==> src/rtl/serial_add_arbiter.sv <==
// serial_add_arbiter
//    Shares one serial_adder among N requesters with round-robin arbitration.
//    On a grant the winner's operands are latched onto add_a/add_b and
//    add_strt is pulsed. After ADD_LAT edges the adder sum is captured into
//    result, and done pulses for one cycle with done_id naming the requester.
//
// Ports
//    clk       in   rising-edge clock
//    rst       in   asynchronous reset, active low
//    req       in   [N]     per-requester request, held until its gnt
//    a_in      in   [N*W]   operand A, slice i*W +: W belongs to requester i
//    b_in      in   [N*W]   operand B, same slicing
//    gnt       out  [N]     one-hot, one-cycle grant pulse
//    busy      out          high from the grant until done, inclusive
//    done      out          one-cycle pulse; result/done_id valid
//    done_id   out  [IW]    requester index that owns result
//    result    out  [W+1]   captured adder sum (carry-out in result[W])
//    add_strt  out          start pulse to the serial_adder
//    add_a     out  [W]     operand A to the adder, stable for the operation
//    add_b     out  [W]     operand B to the adder, stable for the operation
//    add_sum   in   [W+1]   sum from the adder
module serial_add_arbiter #(
   parameter int W       = 8,
   parameter int N       = 4,
   parameter int ADD_LAT = 9,
   localparam int IW     = (N > 1) ? $clog2(N) : 1
) (
   input  logic            clk,
   input  logic            rst,
   input  logic [N-1:0]    req,
   input  logic [N*W-1:0]  a_in,
   input  logic [N*W-1:0]  b_in,
   output logic [N-1:0]    gnt,
   output logic            busy,
   output logic            done,
   output logic [IW-1:0]   done_id,
   output logic [W:0]      result,
   output logic            add_strt,
   output logic [W-1:0]    add_a,
   output logic [W-1:0]    add_b,
   input  logic [W:0]      add_sum
);

   localparam int CW = $clog2(ADD_LAT + 1);

   localparam logic [1:0] ST_IDLE = 2'd0;
   localparam logic [1:0] ST_RUN  = 2'd1;
   localparam logic [1:0] ST_DONE = 2'd2;

   localparam logic [CW-1:0] CNT_ONE  = CW'(1);
   localparam logic [CW-1:0] CNT_LOAD = CW'(ADD_LAT);
   localparam logic [IW-1:0] LAST_RST = IW'(N - 1);
   localparam logic [N-1:0]  GNT_ONE  = N'(1);

   logic [1:0]    state_q,   state_d;
   logic [N-1:0]  gnt_q,     gnt_d;
   logic          busy_q,    busy_d;
   logic          done_q,    done_d;
   logic [IW-1:0] done_id_q, done_id_d;
   logic [W:0]    result_q,  result_d;
   logic          strt_q,    strt_d;
   logic [W-1:0]  add_a_q,   add_a_d;
   logic [W-1:0]  add_b_q,   add_b_d;
   logic [IW-1:0] last_q,    last_d;
   logic [CW-1:0] count_q,   count_d;

   logic          win_found_s;
   logic [IW-1:0] win_idx_s;
   logic [IW-1:0] cand_s;

   // Round-robin pick: first requester found scanning upward from last+1, wrapping
   always_comb begin
      win_found_s = 1'b0;
      win_idx_s   = {IW{1'b0}};
      cand_s      = {IW{1'b0}};
      for (int k = 1; k <= N; k++) begin
         cand_s = IW'((int'(last_q) + k) % N);
         if (!win_found_s && req[cand_s]) begin
            win_found_s = 1'b1;
            win_idx_s   = cand_s;
         end else begin
            win_found_s = win_found_s;
         end
      end
   end

   // Next-state logic for the IDLE -> RUN -> DONE operation sequence
   always_comb begin
      state_d   = state_q;
      gnt_d     = {N{1'b0}};
      strt_d    = 1'b0;
      busy_d    = busy_q;
      done_d    = 1'b0;
      done_id_d = done_id_q;
      result_d  = result_q;
      add_a_d   = add_a_q;
      add_b_d   = add_b_q;
      last_d    = last_q;
      count_d   = count_q;
      case (state_q)
         ST_IDLE: begin
            if (win_found_s) begin
               // Only the winner's slices are read, so other slices may be X
               add_a_d = a_in[win_idx_s*W +: W];
               add_b_d = b_in[win_idx_s*W +: W];
               gnt_d   = GNT_ONE << win_idx_s;
               strt_d  = 1'b1;
               busy_d  = 1'b1;
               last_d  = win_idx_s;
               count_d = CNT_LOAD;
               state_d = ST_RUN;
            end else begin
               busy_d  = 1'b0;
            end
         end
         ST_RUN: begin
            count_d = count_q - CNT_ONE;
            // count reaches 1 on the ADD_LAT-th edge after the grant edge
            if (count_q == CNT_ONE) begin
               result_d  = add_sum;
               done_d    = 1'b1;
               done_id_d = last_q;
               state_d   = ST_DONE;
            end else begin
               state_d   = ST_RUN;
            end
         end
         ST_DONE: begin
            busy_d  = 1'b0;
            state_d = ST_IDLE;
         end
         default: begin
            busy_d  = 1'b0;
            state_d = ST_IDLE;
         end
      endcase
   end

   // State and output registers; reset aborts any operation in flight
   always_ff @(posedge clk or negedge rst) begin
      if (!rst) begin
         state_q   <= ST_IDLE;
         gnt_q     <= {N{1'b0}};
         busy_q    <= 1'b0;
         done_q    <= 1'b0;
         done_id_q <= {IW{1'b0}};
         result_q  <= {(W+1){1'b0}};
         strt_q    <= 1'b0;
         add_a_q   <= {W{1'b0}};
         add_b_q   <= {W{1'b0}};
         last_q    <= LAST_RST;
         count_q   <= {CW{1'b0}};
      end else begin
         state_q   <= state_d;
         gnt_q     <= gnt_d;
         busy_q    <= busy_d;
         done_q    <= done_d;
         done_id_q <= done_id_d;
         result_q  <= result_d;
         strt_q    <= strt_d;
         add_a_q   <= add_a_d;
         add_b_q   <= add_b_d;
         last_q    <= last_d;
         count_q   <= count_d;
      end
   end

   assign gnt      = gnt_q;
   assign busy     = busy_q;
   assign done     = done_q;
   assign done_id  = done_id_q;
   assign result   = result_q;
   assign add_strt = strt_q;
   assign add_a    = add_a_q;
   assign add_b    = add_b_q;

endmodule
==> config.mk <==
export PLATFORM = asap7
export DESIGN_NAME = serial_add_arbiter
export DESIGN_NICKNAME = d
export VERILOG_FILES = /design/src/rtl/serial_add_arbiter.sv
export SDC_FILE = /design/constraint.sdc
export NUM_CORES = 1
export LEC_CHECK = 0
export ABC_AREA = 1
export BUFFER_PORTS_ARGS = -buffer_cell BUFx2_ASAP7_75t_R
export CORE_MARGIN = 1
export CORE_UTILIZATION = 53
export CORNER = TC
export CTS_CLUSTER_DIAMETER = 15
export DETAILED_ROUTE_END_ITERATION = 8
export HOLD_SLACK_MARGIN = 15.0
export PLACE_DENSITY = 0.81
export SLEW_MARGIN = 20
export SYNTH_ARGS = -nofsm -noshare
export SYNTH_HDL_FRONTEND = slang
export SYNTH_SLANG_ARGS = --single-unit
==> constraint.sdc <==
# times in ps, capacitances in fF
create_clock -name clk -period 430 [get_ports clk]
set_input_delay 86 -clock clk [delete_from_list [all_inputs] [get_ports clk]]
set_output_delay 86 -clock clk [all_outputs]
set_load 0.5 [all_outputs]
## Word-level counts from Yosys, hierarchy flattened

Index checks and enable logic that the tools add are counted.
Widths: inputs -> output; s select.

- Register bits: 42
- Latch bits: 0
- RAM bits: 0
- Bits in read-only memories: 0
- Input port bits: 79
- Output and inout bits: 34
- Word-level logic and storage cells: 65
- Memories: 0

- Add/sub/neg operators: 5
- Multiply operators: 0
- Divide/modulo/power cells: 0
- Order comparisons: 4
- Equal/unequal tests: 3
- Shift-type cells: 3
- Multiplexer cells: 28
- Bitwise gates (word level): 0
- Reductions and logical operators: 11

Operators with widths:

| operator | number |
|---|---|
| $shiftx 32x6->8 | 2 |
| $lt 2x3->1 const B | 4 |
| $mux 1 | 12 |
| $mux 2 | 6 |
| $mux 4 | 3 |
| $bmux 1 s2 | 4 |
| $pmux 4 s2 | 1 |
| $reduce_and 2->1 | 3 |
| $add 2x1->2 const B | 2 |
| $add 2x2->2 const B | 2 |
| $eq 4x1->1 const B | 1 |
| $pmux 2 s2 | 1 |
| $shl 1x2->4 const A | 1 |
| $sub 4x1->4 const B | 1 |
| $logic_and 1x1->1 | 3 |
| $logic_not 1->1 | 3 |
| $eq 2x1->1 const B | 1 |
| $logic_not 2->1 | 1 |
| $ne 2x2->1 const B | 1 |
| $pmux 1 s2 | 1 |
| $reduce_bool 2->1 | 1 |

## Depth between registers and ports, before layout

Gate-level depths: netlist (run 1).

- Depth after elaboration: 16
- Mapped depth: 14
- Gate-level depth less buffers: 12

## Worst setup path before layout (run 1)

Ideal clock, no wire load.

- Path type: in2reg
- Start point: input req[2]
- End point: register add_a_q[2], in the netlist add_a[2]
- Setup time: 24.0 ps
- Arrival: 326.0 ps
- Required time: 406.0 ps
- Path slack: 80.0 ps
- Stages on the path: 13
- Path buffers: 1
- Path through: INVx1 NAND2x1 NAND2x1 NAND2x1 NAND2x1 NAND2x2 NOR2x2 INVx2 NAND2x2 BUFx6f AOI21x1 NOR2x1 AOI21x1

- Longest elaborated chain between the ends: 13
- Elaborated cells on any way between the ends: 24
- Those cells by class: shift: 1; mux: 16; reduce/logical: 7

Ends and longest elaborated chain:

| item | line | text |
|---|---|---|
| start: declaration | 30 | `input logic [N-1:0] req,` |
| $bmux 1 s2 | 78 | `if (!win_found_s && req[cand_s]) begin` |
| $mux 1 (not written as such) | 78 |  |
| $mux 1 | 78 |  |
| $logic_not 1->1 | 78 |  |
| $logic_and 1x1->1 | 78 |  |
| $mux 1 | 78 |  |
| $logic_not 1->1 | 78 |  |
| $logic_and 1x1->1 | 78 |  |
| $mux 1 | 78 |  |
| $logic_not 1->1 | 78 |  |
| $logic_and 1x1->1 | 78 |  |
| $mux 2 or $mux 1 (tied branches) | 78 |  |
| $shiftx 32x6->8 or $reduce_and 2->1 (tied branches) | - |  |
| end signal: assignment | 149 | `add_a_q <= {W{1'b0}};` |
| end: declaration | 62 | `logic [W-1:0] add_a_q, add_a_d;` |

Parallel ways exist; a longest one is shown, timed or not. The select of a mux whose other input is x is not followed.
A chain may end at the register's enable or synchronous reset.

## Worst setup path after layout (run 1)

- Start point: register last_q[0]
- End point: register add_b_q[0], in the netlist add_b[0]

- Longest elaborated chain between the ends: 14
- Elaborated cells on any way between the ends: 28
- Those cells by class: add/sub: 4; shift: 1; mux: 16; reduce/logical: 7

Ends and longest elaborated chain:

| item | line | text |
|---|---|---|
| start: declaration | 64 | `logic [IW-1:0] last_q, last_d;` |
| start signal: assignment | 163 | `last_q <= last_d;` |
| $add 2x1->2 | 77 | `cand_s = IW'((int'(last_q) + k) % N);` |
| $bmux 1 s2 | 78 |  |
| $mux 1 (not written as such) | 78 |  |
| $mux 1 | 78 |  |
| $logic_not 1->1 | 78 |  |
| $logic_and 1x1->1 | 78 |  |
| $mux 1 | 78 |  |
| $logic_not 1->1 | 78 |  |
| $logic_and 1x1->1 | 78 |  |
| $mux 1 | 78 |  |
| $logic_not 1->1 | 78 |  |
| $logic_and 1x1->1 | 78 |  |
| $mux 2 or $mux 1 (tied branches) | 78 |  |
| $shiftx 32x6->8 or $reduce_and 2->1 (tied branches) | - |  |
| end signal: assignment | 150 | `add_b_q <= {W{1'b0}};` |
| end: declaration | 63 | `logic [W-1:0] add_b_q, add_b_d;` |

Parallel ways exist; a longest one is shown, timed or not. The select of a mux whose other input is x is not followed.

==> results of run 1 <==
==> worst paths after layout <==
| check | to | cells past startpoint |
|---|---|---|
| min reg2reg | count_q[1] | 1 |
| max in group asynchronous | last_q[1] | 1 |
| max reg2reg | add_b[0] | 14 |
| max | add_b[0] | 14 |
| min | add_b[5] | 3 |
| min in group asynchronous | done_id[0] | 1 |
==> worst max-delay path, delay by kind of cell (launching register included) <==
family          cells  cell delay [ps]
compound gates      3               59
buf+inv             4              104
flops               1               66
simple gates        7              135
==> flip-flops by register name (all words and copies together), names as in the netlist <==
name,count
result,9
add_a,8
add_b,8
count_q,4
gnt,4
done_id,2
last_q,2
state_q,2
add_strt,1
busy,1
done,1
==> cells by family (layout without fill, tap and decap cells) <==
family                 Yosys count  count (layout)  share of synthesized area [%]
AO/OA/AOI/OAI                  102             102                           24.8
flip-flops                      42              42                           34.6
other                            1              42                         0.0950
XOR/XNOR                         1               1                          0.348
buffers and inverters           83             194                           10.6
AND/OR/NAND/NOR                139             139                           29.6
==> stage by stage <==
| stage | hold WS, ps | instances | setup WS [ps] | utilization (%) |
|---|---|---|---|---|
| finish | 44.1 | 588 | 33.6 | 67.9 |
| floorplan | 59.3 | 409 | 80.0 | - |
| global route | 41.0 | 588 | 17.8 | 67.9 |
| CTS | 43.5 | 588 | 38.9 | 67.9 |
| detailed placement | 64.1 | 580 | 29.2 | 67.0 |
| global placement | 64.5 | 580 | 37.1 | 67.0 |
==> layout make-up <==
type | count | area [sq um]
Fill cell | 458 | 27.3
Multi-Input combinational cell | 242 | 25.2
Sequential cell | 42 | 15.9
Timing Repair Buffer | 120 | 9.10
Inverter | 66 | 3.03
Tap cell | 68 | 1.98
Tie cell | 42 | 1.84
Clock buffer | 7 | 0.744
Clock inverter | 1 | 0.0875
==> layout by cell type, fill, tap and decap left out, types with 4 or more instances in the layout <==
master / count
DFFASRHQNx1: 42
AND2x2: 22
NAND2x1: 47
BUFx2: 117
NAND2x2: 6
AO21x1: 16
AND3x1: 5
NOR2x2: 4
INVx1: 60
NOR2x1: 40
BUFx3: 4
NOR3x1: 11
TIEHIx1: 42
INVx2: 4
OAI21x1: 31
AOI21x1: 53
BUFx6f: 4
==> metal layers <==
layer	global-route usage [%]	up-vias	part of all wire [%]
M1	-	1405	-
M2	19.8	1864	35
M5	2.23	0	3.7
M7	0	-	0
M6	0	0	0
M4	6.33	40	16
M3	17.9	212	45
==> results.yml, run 1 <==
setup_path:
  start_kind: "register"
  cp.arrival_ps: 435
  path_class: "register to register"
  cpMostUsedCell: "NAND2x1"
  crit_slowest_cell: "DFFASRHQNx1"
  worstSetupEndpointType: "register"
  worstPathMaxFanout: 30
  crit_start: "last_q[0]"
  crit_chain: "BUFx6f > INVx5 > NAND2x1 > NAND2x1 > NAND2x1 > NAND2x1 > NAND2x2 > INVx2 > OAI21x1 > BUFx6f > NAND2x1 > AOI21x1 > NOR2x1 > AOI21x1"
  ff2ff_setup_slack_ps: 34
  worstReg2RegStart: "last_q[0]"
  cp_slowest_stage_delay_ps: 66
  required_ps: 468
timing:
  timing.final.hold_violations: 0
  setup_tns_ps: 0
  timing.final.crit_share_pct: 92.2
  rsz0062_at_grt: "no"
  period_needed_ps: 396
  slew_viol_final: 0
  worstMarginPinSlew_ps: 189
  max-slew-margin-rel_pct: 40.9
  fmax_mhz: 2520
  finalClockSkew_ps: 6.17
  setup-violations-final: 0
synth:
  synthesis.area_sq_um: 46.1
  synth.yosys.warnings: 1
  synth-seq-cells: 42
  yosysSeqAreaShare_pct: 34.6
  synthTopCellsByCount: "INVx1 (60), AOI21x1 (53), NAND2x1 (47), DFFASRHQNx1 (42), NOR2x1 (40)"
  synthCells: 368
  syn_area_per_cell_sq_um: 0.125
  synth_top_area_share_pct: 34.6
  synth_largest_area_cell: "DFFASRHQNx1"
  synthTopCellsByArea: "DFFASRHQNx1 (35%), AOI21x1 (13%), NAND2x1 (8.9%), OAI21x1 (7.9%), NOR2x1 (7.6%)"
  yosysMostFrequentCell: "INVx1"
  yosys_most_used_dff: "DFFASRHQNx1"
  ys_types: 27
  ys_async_sr_fraction_pct: 100
drt:
  wl_m3_um: 419
  num_vias: 3521
  drt-m2-wl_um: 323
  first_iter_violations: 72
  wl_m4_um: 149
  drc: 0
  drt-wirelength-per-cell_um: 1.57
  antenna_left: 0
  firstDrtPassIters: 3
  drt-vias-per-instance: 5.99
  wl_um: 926
cells_and_area:
  n_antenna_cell: 0
  drive_above_1_share_pct: 32.3
  area_growth_syn_to_layout_pct: 25.8
  design_area_sq_um: 57.9
  layout.nets: 598
placed_design:
  port_buffers: 112
  post_dp_cell_area_sq_um: 57.1
  hpwlAfterDp_um: 767
  gp_congestion: 0.576
grt:
  grt-ovfl-total: 0
  grt_pass1_wl_um: 1550
  grt_max_degree: 43
  grt_pass1_vias: 3592
  grtUsageTotal_pct: 9.37
clocking:
  clock_sinks: 42
  root_buffer: "BUFx2"
  ctsHoldBuffers: 0
  cts_setup_buffers: 0
  numCtsBuffers: 5
  path_clk_slew_ps: 41
  htreeDepth: 2
  cts_tree: "built"
  clock_latency_ps: 55
  cts_resized: 0
  clockBufferDepth: 2
min_path:
  min_from: "b_in[5]"
  hold_path_class: "primary input to register"
job:
  maxCapViolCount: 0
die:
  dieArea_sq_um: 128
  ioPinCount: 113
  die_w_um: 11.3
  start_util_pct: 54.0
  num_rows: 34
  die_h_um: 11.3
  core-area_sq_um: 85.3
status:
  outcome: "complete, no violations"
Power of run 1 is not shown: default switching activity piles up to over one toggle a cycle in this logic, so the estimate is an artifact.
==> inputs of run 2 (changes only) <==
- SLEW_MARGIN: 20 -> 10
- clock period: 430 -> 379 ps (I/O delays scaled with it)
==> run 2 against run 1 <==
Register-to-register slack worse by 19 ps. Utilization grew 1.3 points. Routed wire length increased by 2.2%. Critical endpoint unchanged.
==> results.yml, run 2 (synthesis results as in run 1) <==
clocking:
  clockBufferDepth: 2
  clock_sinks: 42
  numCtsBuffers: 5
  path_clk_slew_ps: 41
  clock_latency_ps: 54
  htreeDepth: 2
  root_buffer: "BUFx2"
  cts_tree: "built"
  ctsHoldBuffers: 0
cells_and_area:
  largest_reg_flops: 9
  layout_commonest_cell: "BUFx2"
  ff_latch_area_sq_um: 15.9
  n_antenna_cell: 0
  drive_above_1_share_pct: 34.0
  area_growth_syn_to_layout_pct: 28.2
  multiInputGateArea_sq_um: 25.2
  fin_util_pct: 69.2
  final_cell_mix: "BUFx2 (118), INVx1 (60), AOI21x1 (53)"
  layout.nets: 611
  nFillCells: 481
drt:
  wl_m3_um: 442
  firstDrtPassIters: 3
  drt-vias-per-instance: 5.87
  drc: 0
  num_vias: 3528
  drt-m2-wl_um: 309
  first_iter_violations: 45
  wl_um: 946
  wl_m4_um: 162
  antenna_left: 0
  drt-wirelength-per-cell_um: 1.57
grt:
  grtUsageTotal_pct: 9.22
  grt_pass1_vias: 3470
  grt_pass1_wl_um: 1520
  grt-ovfl-total: 0
  grt_max_degree: 43
status:
  outcome: "complete, no violations"
placed_design:
  port_buffers: 112
  hpwlAfterDp_um: 790
  gp_congestion: 0.555
setup_path:
  cp.arrival_ps: 403
  path_class: "register to register"
  worstSetupEndpointType: "register"
  required_ps: 417
  start_kind: "register"
  worstPathMaxFanout: 20
timing:
  period_needed_ps: 365
  rsz0062_at_grt: "no"
  slew_viol_final: 0
  setup_tns_ps: 0
  fmax_mhz: 2740
  max-slew-margin-rel_pct: 39.6
  worstMarginPinSlew_ps: 193
  timing.final.hold_violations: 0
  setup-violations-final: 0
  timing.final.crit_share_pct: 96.2
  finalClockSkew_ps: 4.86
job:
  maxCapViolCount: 0
die:
  die_w_um: 11.3
  ioPinCount: 113
  dieArea_sq_um: 128
  num_rows: 34
  start_util_pct: 54.0
  core-area_sq_um: 85.3
  die_h_um: 11.3
min_path:
  hold_path_class: "primary input to register"
run 2: area by class of cell:
| type | count | share of cell area (%) |
|---|---|---|
| Tie cell | 42 | 3.11 |
| Clock inverter | 2 | 0.272 |
| Tap cell | 68 | 3.36 |
| Sequential cell | 42 | 27.0 |
| Multi-Input combinational cell | 242 | 42.7 |
| Clock buffer | 6 | 0.741 |
| Inverter | 66 | 5.14 |
| Timing Repair Buffer | 133 | 17.7 |
run 2: metal layers:
layer | track usage [%] | vias up | share of wire (%)
M1 | - | 1431 | -
M2 | 19.5 | 1829 | 33
M3 | 17.8 | 231 | 47
M4 | 6.17 | 37 | 17
M5 | 1.90 | 0 | 3.3
M6 | 0 | 0 | 0
M7 | 0 | - | 0
run 2: worst max-delay path, cell delays in order, from the launching register on:
cell	delay (ps)
DFFASRHQNx1	67
BUFx6f	29
XOR2x2	41
INVx2	15
NAND2x2	17
NAND2x1	15
NAND2x2	15
BUFx3	25
AND2x2	26
BUFx6f	30
OAI21x1	15
AOI21x1	17
NOR2x1	14
AOI21x1	12
run 2: metrics by stage:
stage               cells  hold WS (ps)  worst slack, ps  instance area [sq um]
floorplan             409          49.1             36.4                   47.9
global placement      587          64.1             15.3                   57.8
detailed placement    587          65.4             9.86                   57.8
CTS                   595          33.5             10.9                   58.4
global route          601          30.9             3.55                   59.0
finish                601          34.4             14.3                   59.0
run 2: final timing paths:
| kind | to | from | slack, ps | cells past startpoint |
|---|---|---|---|---|
| worst max-delay path | add_b[0] | last_q[0] | 14 | 13 |
| worst min-delay path | add_a[0] | a_in[0] | 34 | 3 |
| worst max register to register | add_b[0] | last_q[0] | 14 | 13 |
| worst min register to register | count_q[1] | count_q[1] | 63 | 1 |
| max in group asynchronous | last_q[1] | rst | 245 | 1 |
| min in group asynchronous | result[7] | rst | 49 | 1 |
run 2: timing repair:
item                       in CTS  in global routing
setup buffers                   0                  6
resized for setup               0                  1
setup endpoints to repair       0                 16
Power of run 2 is left out for the same reason.
